<file path="src/rtl/rf_write_arbiter_pkg.sv">
// Shared types and constants for the register-file write path.
// Imported by the write arbiter, its round-robin sub-block and its bus interface.
package rf_ctrl_pkg;

    localparam int RF_WIDTH    = 32;
    localparam int RF_NUM_REGS = 32;
    localparam int RF_ADDR_W   = $clog2(RF_NUM_REGS);
    localparam int NUM_WB_REQ  = 2;

    typedef logic [4:0]          rf_addr_t;
    typedef logic [RF_WIDTH-1:0] rf_data_t;

    // Writeback requester identities; the value doubles as the request bit index.
    typedef enum logic {
        REQ_EXE = 1'b0,
        REQ_LD  = 1'b1
    } req_id_t;

endpackage

</file>
<file path="src/rtl/rf_write_arbiter_if.sv">
// Bundle of writeback requests, register-file write port and issue-stage hazard signals.
// The master side is the pipeline; the slave side is the write arbiter.
interface rf_write_arbiter_if #(
    parameter int WIDTH  = rf_ctrl_pkg::RF_WIDTH,
    parameter int ADDR_W = rf_ctrl_pkg::RF_ADDR_W
);

    logic [rf_ctrl_pkg::NUM_WB_REQ-1:0] req_valid;
    logic [rf_ctrl_pkg::NUM_WB_REQ-1:0] req_ready;
    logic [ADDR_W-1:0]                  req_addr0;
    logic [ADDR_W-1:0]                  req_addr1;
    logic [WIDTH-1:0]                   req_data0;
    logic [WIDTH-1:0]                   req_data1;

    logic                               rf_en;
    logic [ADDR_W-1:0]                  write_addr;
    logic [WIDTH-1:0]                   write_data;

    logic                               issue_valid;
    logic [ADDR_W-1:0]                  issue_rd;
    logic [ADDR_W-1:0]                  rs_a;
    logic [ADDR_W-1:0]                  rs_b;
    logic                               stall;

    modport master (
        output req_valid, req_addr0, req_addr1, req_data0, req_data1,
        output issue_valid, issue_rd, rs_a, rs_b,
        input  req_ready, rf_en, write_addr, write_data, stall
    );

    modport slave (
        input  req_valid, req_addr0, req_addr1, req_data0, req_data1,
        input  issue_valid, issue_rd, rs_a, rs_b,
        output req_ready, rf_en, write_addr, write_data, stall
    );

endinterface

</file>
<file path="src/rtl/rf_write_arbiter_rr_arbiter.sv">
// Two-way round-robin grant for the register-file write port.
// Grant is combinational from the valid bits; only the tie-break pointer is stored.
module rf_rr_arbiter
    import rf_ctrl_pkg::*;
(
    input  logic                  clk,
    input  logic                  rst_n,
    input  logic [NUM_WB_REQ-1:0] req_valid,
    output logic [NUM_WB_REQ-1:0] grant
);

    // rr_ptr names the requester that wins the next tie, so reset favours req0.
    req_id_t rr_ptr;

    always_comb begin
        grant = '0;
        if (rst_n) begin
            case (req_valid)
                2'b01:   grant = 2'b01;
                2'b10:   grant = 2'b10;
                2'b11:   grant = (rr_ptr == REQ_EXE) ? 2'b01 : 2'b10;
                default: grant = '0;
            endcase
        end
    end

    always_ff @(posedge clk or negedge rst_n) begin
        if (!rst_n) begin
            rr_ptr <= REQ_EXE;
        end else if (grant[REQ_EXE]) begin
            rr_ptr <= REQ_LD;
        end else if (grant[REQ_LD]) begin
            rr_ptr <= REQ_EXE;
        end
    end

endmodule

</file>
<file path="src/rtl/rf_write_arbiter.sv">
// Owns the register-file write port: arbitrates two writeback sources, registers the
// write, and tracks in-flight destinations to raise RAW/WAW stalls at issue.
module rf_write_arbiter
    import rf_ctrl_pkg::*;
#(
    parameter int WIDTH    = RF_WIDTH,
    parameter int NUM_REGS = RF_NUM_REGS
) (
    input  logic             clk,
    input  logic             rst_n,
    rf_write_arbiter_if.slave bus
);

    localparam int ADDR_W = $clog2(NUM_REGS);

    logic [NUM_WB_REQ-1:0] grant;
    logic                  transfer;
    logic                  write_hit;
    logic [ADDR_W-1:0]     sel_addr;
    logic [WIDTH-1:0]      sel_data;

    logic                  rf_en_q;
    logic [ADDR_W-1:0]     write_addr_q;
    logic [WIDTH-1:0]      write_data_q;

    logic [NUM_REGS-1:0]   busy_q;
    logic [NUM_REGS-1:0]   busy_next;
    logic                  stall_c;
    logic                  busy_set;

    rf_rr_arbiter u_rr_arbiter (
        .clk       (clk),
        .rst_n     (rst_n),
        .req_valid (bus.req_valid),
        .grant     (grant)
    );

    assign bus.req_ready = grant;
    assign transfer      = |grant;

    always_comb begin
        sel_addr = bus.req_addr0;
        sel_data = bus.req_data0;
        if (grant[REQ_LD]) begin
            sel_addr = bus.req_addr1;
            sel_data = bus.req_data1;
        end
    end

    // Writes to x0 are still handshaken so the requester can retire, but never reach the RF.
    assign write_hit = transfer && (sel_addr != '0);

    always_ff @(posedge clk or negedge rst_n) begin
        if (!rst_n) begin
            rf_en_q      <= 1'b0;
            write_addr_q <= '0;
            write_data_q <= '0;
        end else begin
            rf_en_q <= write_hit;
            if (write_hit) begin
                write_addr_q <= sel_addr;
                write_data_q <= sel_data;
            end
        end
    end

    assign bus.rf_en      = rf_en_q;
    assign bus.write_addr = write_addr_q;
    assign bus.write_data = write_data_q;

    // No bypass: a destination stays busy until the edge on which the RF commits it.
    assign stall_c  = bus.issue_valid &&
                      (busy_q[bus.rs_a] || busy_q[bus.rs_b] || busy_q[bus.issue_rd]);
    assign bus.stall = stall_c;
    assign busy_set = bus.issue_valid && !stall_c && (bus.issue_rd != '0);

    // Clear is applied before set so a new producer wins over a retiring one.
    always_comb begin
        busy_next = busy_q;
        if (rf_en_q) begin
            busy_next[write_addr_q] = 1'b0;
        end
        if (busy_set) begin
            busy_next[bus.issue_rd] = 1'b1;
        end
        busy_next[0] = 1'b0;
    end

    always_ff @(posedge clk or negedge rst_n) begin
        if (!rst_n) begin
            busy_q <= '0;
        end else begin
            busy_q <= busy_next;
        end
    end

endmodule

</file>
<file path="src/flat_wrapper.sv">
// flat-port wrapper written by rule: the top's interface ports become plain ports
module rf_write_arbiter_flat import rf_ctrl_pkg::*;
#(
    parameter int WIDTH    = RF_WIDTH,
    parameter int NUM_REGS = RF_NUM_REGS
)
  (clk, rst_n, bus_req_valid, bus_req_addr0, bus_req_addr1, bus_req_data0, bus_req_data1, bus_issue_valid, bus_issue_rd, bus_rs_a, bus_rs_b, bus_req_ready, bus_rf_en, bus_write_addr, bus_write_data, bus_stall);
  rf_write_arbiter_if #(.WIDTH(WIDTH), .ADDR_W(5)) bus_i ();
  input  logic clk;
  input  logic rst_n;
  input wire logic [$bits(bus_i.req_valid)-1:0] bus_req_valid;
  input wire logic [$bits(bus_i.req_addr0)-1:0] bus_req_addr0;
  input wire logic [$bits(bus_i.req_addr1)-1:0] bus_req_addr1;
  input wire logic [$bits(bus_i.req_data0)-1:0] bus_req_data0;
  input wire logic [$bits(bus_i.req_data1)-1:0] bus_req_data1;
  input wire logic [$bits(bus_i.issue_valid)-1:0] bus_issue_valid;
  input wire logic [$bits(bus_i.issue_rd)-1:0] bus_issue_rd;
  input wire logic [$bits(bus_i.rs_a)-1:0] bus_rs_a;
  input wire logic [$bits(bus_i.rs_b)-1:0] bus_rs_b;
  output wire logic [$bits(bus_i.req_ready)-1:0] bus_req_ready;
  output wire logic [$bits(bus_i.rf_en)-1:0] bus_rf_en;
  output wire logic [$bits(bus_i.write_addr)-1:0] bus_write_addr;
  output wire logic [$bits(bus_i.write_data)-1:0] bus_write_data;
  output wire logic [$bits(bus_i.stall)-1:0] bus_stall;
  assign bus_i.req_valid = bus_req_valid;
  assign bus_i.req_addr0 = bus_req_addr0;
  assign bus_i.req_addr1 = bus_req_addr1;
  assign bus_i.req_data0 = bus_req_data0;
  assign bus_i.req_data1 = bus_req_data1;
  assign bus_i.issue_valid = bus_issue_valid;
  assign bus_i.issue_rd = bus_issue_rd;
  assign bus_i.rs_a = bus_rs_a;
  assign bus_i.rs_b = bus_rs_b;
  assign bus_req_ready = bus_i.req_ready;
  assign bus_rf_en = bus_i.rf_en;
  assign bus_write_addr = bus_i.write_addr;
  assign bus_write_data = bus_i.write_data;
  assign bus_stall = bus_i.stall;
  rf_write_arbiter #(.WIDTH(WIDTH), .NUM_REGS(NUM_REGS)) u_core (.clk(clk), .rst_n(rst_n), .bus(bus_i));
endmodule
</file>
<file path="config.mk">
export PLATFORM = asap7
export DESIGN_NAME = rf_write_arbiter_flat
export DESIGN_NICKNAME = d
export VERILOG_FILES = /design/src/rtl/rf_write_arbiter_pkg.sv /design/src/rtl/rf_write_arbiter_if.sv /design/src/rtl/rf_write_arbiter_rr_arbiter.sv /design/src/rtl/rf_write_arbiter.sv /design/src/flat_wrapper.sv
export SDC_FILE = /design/constraint.sdc
export NUM_CORES = 1
export LEC_CHECK = 0
export ABC_AREA = 1
export BUFFER_PORTS_ARGS = -buffer_cell BUFx4_ASAP7_75t_R
export CORE_AREA = 1 1 13.3 13.5
export CORNER = WC
export CTS_CLUSTER_DIAMETER = 30
export DETAILED_ROUTE_END_ITERATION = 10
export DIE_AREA = 0 0 14.3 14.5
export GPL_TIMING_DRIVEN = 0
export PLACE_DENSITY = 0.75
export SLEW_MARGIN = 20
export SYNTH_ARGS = -nofsm -noshare
export SYNTH_HDL_FRONTEND = slang
export SYNTH_HIERARCHICAL = 1
export SYNTH_MINIMUM_KEEP_SIZE = 0
export SYNTH_SLANG_ARGS = --single-unit
</file>
<file path="constraint.sdc">
# times in ps, capacitances in fF
create_clock -name clk -period 1328 [get_ports clk]
set_input_delay 66.4 -clock clk [delete_from_list [all_inputs] [get_ports clk]]
set_output_delay 66.4 -clock clk [all_outputs]
set_load 1 [all_outputs]
</file>
After elaboration in Yosys (flattened, before gate mapping)
Cells that the tools add are included.
Cells by class
  $add $sub $neg: 0
  multiply operators: 0
  div/mod/pow operators: 0
  order comparisons: 6
  equality and inequality tests: 3
  shift operators: 0
  muxes and demuxes: 19
  bitwise operators: 3
  reductions and logical operators: 13
Operators by type and width (count)
  $mux 32: 3
  $and 32x32->32: 1
  $not 32->32: 1
  $or 32x32->32: 1
  $lt 5x6->1 const B: 4
  $bmux 1 s5: 3
  $demux 1 s5: 2
  $ge 5x1->1 const B: 2
  $reduce_bool 5->1: 2
  $mux 1: 7
  $logic_and 1x1->1: 6
  $pmux 2 s3: 1
  $mux 5: 1
  $eq 2x2->1 const B: 2
  $mux 2: 2
  $eq 2x1->1 const B: 1
  $logic_or 1x1->1: 2
  $reduce_bool 2->1: 1
  $reduce_or 2->1: 1
  $logic_not 1->1: 1
Storage, ports and cells
  flip-flop bits (word level): 70
  latch bits: 0
  memory bits (writable): 0
  bits in read-only memories: 0
  bits of input ports: 94
  output and inout bits: 41
  word-level logic and storage cells: 49
  memories: 0

Depth between registers and ports, before layout
  depth after elaboration: 9
  gate-level depth with buffers: 12
  depth with buffers taken out: 10

Modules after synthesis
The synthesis kept the hierarchy.
Modules (own cells, without submodules)
  rf_write_arbiter: times used 1, cells each 643, area an instance 78.295 um2, sequential area each 26.157 um2
  rf_rr_arbiter: times used 1, cells each 11, area an instance 1.356 um2, sequential area each 0.379 um2

Least setup slack after synthesis
Ideal clock, no wire load.
  path kind: register to register
  start point: reg u_core.u_rr_arbiter.rr_ptr
  end point: reg u_core.write_addr_q[0], in the netlist u_core/bus.write_addr[0]
  library setup time: 34.6 ps
  data arrival time: 455.9 ps
  required time: 1293.4 ps
  setup slack: 837.5 ps
  stages on the path, launching flop included: 12
  path buffers: 3
  cell sequence: DFFASRHQNx1 > AOI21x1 > BUFx3 > AND2x2 > AO21x1 > INVx1 > AND3x1 > AOI22x1 > BUFx3 > BUFx4f > NOR2x1 > AO21x1
Between the ends
  word-level cells in the longest chain between the ends: 6
Ends and longest elaborated chain
  start: declaration: line rf_write_arbiter_rr_arbiter.sv:13  | req_id_t rr_ptr;
  start signal: assignment: line rf_write_arbiter_rr_arbiter.sv:29  | rr_ptr <= REQ_EXE;
  start signal: assignment: line rf_write_arbiter_rr_arbiter.sv:31  | rr_ptr <= REQ_LD;
  start signal: assignment: line rf_write_arbiter_rr_arbiter.sv:33  | rr_ptr <= REQ_EXE;
  $mux 2 (*): line rf_write_arbiter_rr_arbiter.sv:21  | 2'b11: grant = (rr_ptr == REQ_EXE) ? 2'b01 : 2'b10;
  $pmux 2 s3 (*): line rf_write_arbiter_rr_arbiter.sv:18  | case (req_valid)
  $mux 2 (*): line rf_write_arbiter_rr_arbiter.sv:17  | if (rst_n) begin
  named net bus_req_ready[1]: line flat_wrapper.sv:20  | output wire logic [$bits(bus_i.req_ready)-1:0] bus_req_ready;
  $mux 5: line rf_write_arbiter.sv:44  | if (grant[REQ_LD]) begin
  $reduce_bool 5->1: line rf_write_arbiter.sv:51  | assign write_hit = transfer && (sel_addr != '0);
  $logic_and 1x1->1: line rf_write_arbiter.sv:51
  end signal: assignment: line rf_write_arbiter.sv:61  | write_addr_q <= sel_addr;
  end: declaration: line rf_write_arbiter.sv:23  | logic [ADDR_W-1:0] write_addr_q;
The timed path passes the listed nets; every way through them passes the cells marked *.
A chain may end at the register's enable or synchronous reset.

Final worst setup path
  start point: in rst_n
  end point: reg u_core.write_data_q[5], in the netlist u_core/bus.write_data[5]
Between the ends
  word-level cells in the longest chain between the ends: 4
Ends and longest elaborated chain
  start: declaration: line flat_wrapper.sv:10  | input logic rst_n;
  $mux 2 (*): line rf_write_arbiter_rr_arbiter.sv:17
  $mux 5: line rf_write_arbiter.sv:44
  $reduce_bool 5->1: line rf_write_arbiter.sv:51
  $logic_and 1x1->1: line rf_write_arbiter.sv:51
  end signal: assignment: line rf_write_arbiter.sv:62  | write_data_q <= sel_data;
  end: declaration: line rf_write_arbiter.sv:24  | logic [WIDTH-1:0] write_data_q;
Every way passes the cells marked *; elsewhere a longest branch is shown, timed or not.

==> flow_summary.json <==
{
  "grt_max_degree": 24,
  "die_x_um": 14.30,
  "detail_route.wl_per_cell_um": 1.958,
  "worst_ep_required_time_ps": 1390,
  "mappedNetlistArea_um2": 79.65,
  "synth_top_cells_by_area": "DFFASRHQNx1 (33%), AO21x1 (12%), NAND2x1 (11%), OAI21x1 (8.5%), AOI21x1 (7.0%)",
  "syn_inst": 654,
  "fmax_ghz": 1.807,
  "maxCapViolCount": 0,
  "cts.htree.levels": 3,
  "pwr_dens_nw_per_um2": 2301,
  "crit_type": "in2reg",
  "clk_sink_count": 70,
  "worst_slew_pin_slew_ps": 170.3,
  "finalSetupViolations": 0,
  "reg2reg_to": "u_core/bus.write_data[5]",
  "postCtsSetupBuffers": 0,
  "synth.largest_area_cell": "DFFASRHQNx1",
  "route.final.wire_length_mm": 1.893,
  "ir_drop_mv": 0.6473,
  "p_leak_nw": 1055,
  "ys_seq_elements": 70,
  "final_cell_mix": "BUFx4 (140), AO21x1 (113), NAND2x1 (99), INVx1 (81)",
  "drtPass1Iterations": 3,
  "detailed_place_hpwl_mm": 1.610,
  "critical_path_source_type": "input port",
  "flow.area_growth_from_synthesis_pct": 27.44,
  "design_power_total_mw": 0.2336,
  "totalNegativeSetupSlack_ps": 0,
  "cts_inserted_buffers": 9,
  "grt_util_m4_pct": 5.150,
  "timing.reg2reg.setup_slack_ps": 799,
  "ant_nets_after_route": 0,
  "synth-seq-area-share_pct": 33.32,
  "first_global_vias": 6119,
  "critical_path.max_stage_delay_ps": 56,
  "dieArea_um2": 207.4,
  "top_level_ports": 135,
  "critical_path_buf_inv_count": 8,
  "crit_path_max_fanout": 20,
  "cp-end-kind": "flop",
  "status": "complete, no violations",
  "timing.final.crit_share_pct": 41.67,
  "cts-resized-gates": 0,
  "skew_ps": 5.868,
  "first_iter_violations": 129,
  "fill_cells": 861,
  "num_rows": 46,
  "type_of_the_most_critical_hold_path": "in2async",
  "finalMaxSlewViolations": 0,
  "vias_per_cell": 6.510,
  "cp_top_family": "buffers and inverters",
  "worst_slew_margin_rel_pct": 46.78,
  "place_congestion": 0.6339,
  "synthDominantCellAreaShare_pct": 33.32,
  "n_antenna_cell": 0,
  "gr-max-usage-layer": "M3",
  "worst-r2r-cell-count": 11,
  "mostFrequentLayoutCell": "BUFx4",
  "dr_total_vias": 6295,
  "cts_max_path_buffers": 2,
  "m2_usage_in_global_routing_pct": 22.54,
  "grtUsageTotal_pct": 11.33,
  "initial_core_utilization_pct": 52.32,
  "crit_slowest_cell": "BUFx4",
  "gr-usage-m3_pct": 23.62,
  "clk_root_buffer_cell": "BUFx4",
  "crit_arrival_ps": 615,
  "drcViolationCount": 0,
  "ys.warnings.count": 34,
  "cts_tree": "done",
  "regArea_um2": 26.54,
  "port-buffer-count": 131,
  "die_height_um": 14.50,
  "clk_pin_slew_worst_paths_ps": 35,
  "drive_gt1_share_pct": 29.26,
  "number_of_buffers_inserted_for_hold_repair_after_clock_tree_synthesis": 3,
  "avgSynthCellArea_um2": 0.1218,
  "finalWorstPathRequiredPeriod_ps": 553.4,
  "final-hold-violation-count": 0,
  "final_net_count": 964,
  "globalRoute.totalOverflow": 0,
  "worstSkewPairLatency_ps": 91,
  "r2r-start": "u_core/u_rr_arbiter/rr_ptr",
  "netlist-cell-type-count": 29,
  "cp_cell_sequence": "BUFx2 > BUFx2 > BUFx4 > BUFx12f > NAND2x1 > AOI21x1 > BUFx3 > AND2x2 > AO21x1 > INVx1 > AND3x1 > AOI22x1 > BUFx3 > BUFx4f > NOR2x1 > AO21x1",
  "rsz_0062_raised_after_global_routing": "no",
  "core_area_um2": 152.2,
  "grt_pass1_wl_mm": 3.021,
  "multi_input_area_um2": 43.80
}
==> final cells by class <==
cell class	count	share of cell area, %
Clock buffer	12	1.479
Buffer	39	4.970
Multi-Input combinational cell	454	43.15
Timing Repair Buffer	137	14.16
Inverter	89	4.122
Sequential cell	70	26.14
Tie cell	70	3.016
Tap cell	92	2.643
Clock inverter	4	0.3160
==> how the worst max path moves through the flow <==
stage                                          start                        end  cells past startpoint  slack, ps
after floorplan           u_core/u_rr_arbiter/rr_ptr   u_core/bus.write_addr[0]                     11        837
after global placement                         rst_n  u_core/bus.write_data[14]                     13        685
after detailed placement                       rst_n  u_core/bus.write_data[13]                     14        729
after CTS                                      rst_n  u_core/bus.write_data[28]                     16        780
after global routing                           rst_n   u_core/bus.write_data[5]                     16        758
final                                          rst_n   u_core/bus.write_data[5]                     16        775
==> tightest hold or removal path: stages <==
cell,delay [ps]
BUFx2,19
BUFx2,22
BUFx4,48
==> Yosys cell counts, drive strengths merged <==
library cell,count
OR3,2
AND3,22
NAND2,102
NOR2,54
NOR3,1
AND2,39
AOI21,48
DFFASRHQN,70
INV,89
BUF,39
TIEHI,2
AOI22,1
OA21,10
OR2,1
AO21,113
OAI21,58
NAND3,3
==> kinds of logic (layout without fill, tap and decap cells) <==
logic type	count (synthesis)	after routing	share of synthesized area [%]
AOI/OAI and AO/OA	230	230	29.40
other	2	70	0.1098
buffers and inverters	128	281	11.59
DFF	70	70	33.32
and+or+nand+nor	224	224	25.59
==> stage by stage <==
step / instance area (um^2) / setup slack [ps] / hold WS, ps / std cells / util, %
6_report: 101.5 / 774.6 / 21.41 / 967 / 66.67
5_1_grt: 101.5 / 757.6 / 18.61 / 967 / 66.67
4_1_cts: 101.5 / 780.2 / 19.40 / 967 / 66.67
3_5_place_dp: 99.46 / 729.4 / 80.59 / 948 / 65.33
3_3_place_gp: 98.68 / 684.7 / 91.55 / 945 / 64.82
2_1_floorplan: 82.62 / 837.5 / 38.15 / 722 / -
==> report_power, final <==
part           total [mW]  internal, mW  switching (mW)  leakage (nW)
Combinational       0.112        0.0535          0.0572           850
Clock              0.0355        0.0175          0.0180          31.6
Sequential         0.0865        0.0700          0.0163           174
==> metal layers <==
metal / up-vias / routed length (um)
M7: - / 0
M3: 405 / 962
M6: 0 / 0
M2: 3358 / 627
M4: 78 / 223
M1: 2454 / -
M5: 0 / 79
==> flip-flops by register name (all words and copies together), names as in the netlist <==
name / cells
u_core/bus.rf_en: 1
u_core/busy_q: 31
u_core/bus.write_data: 32
u_core/bus.write_addr: 5
u_core/u_rr_arbiter/rr_ptr: 1
(Power assumes the default switching activity.)
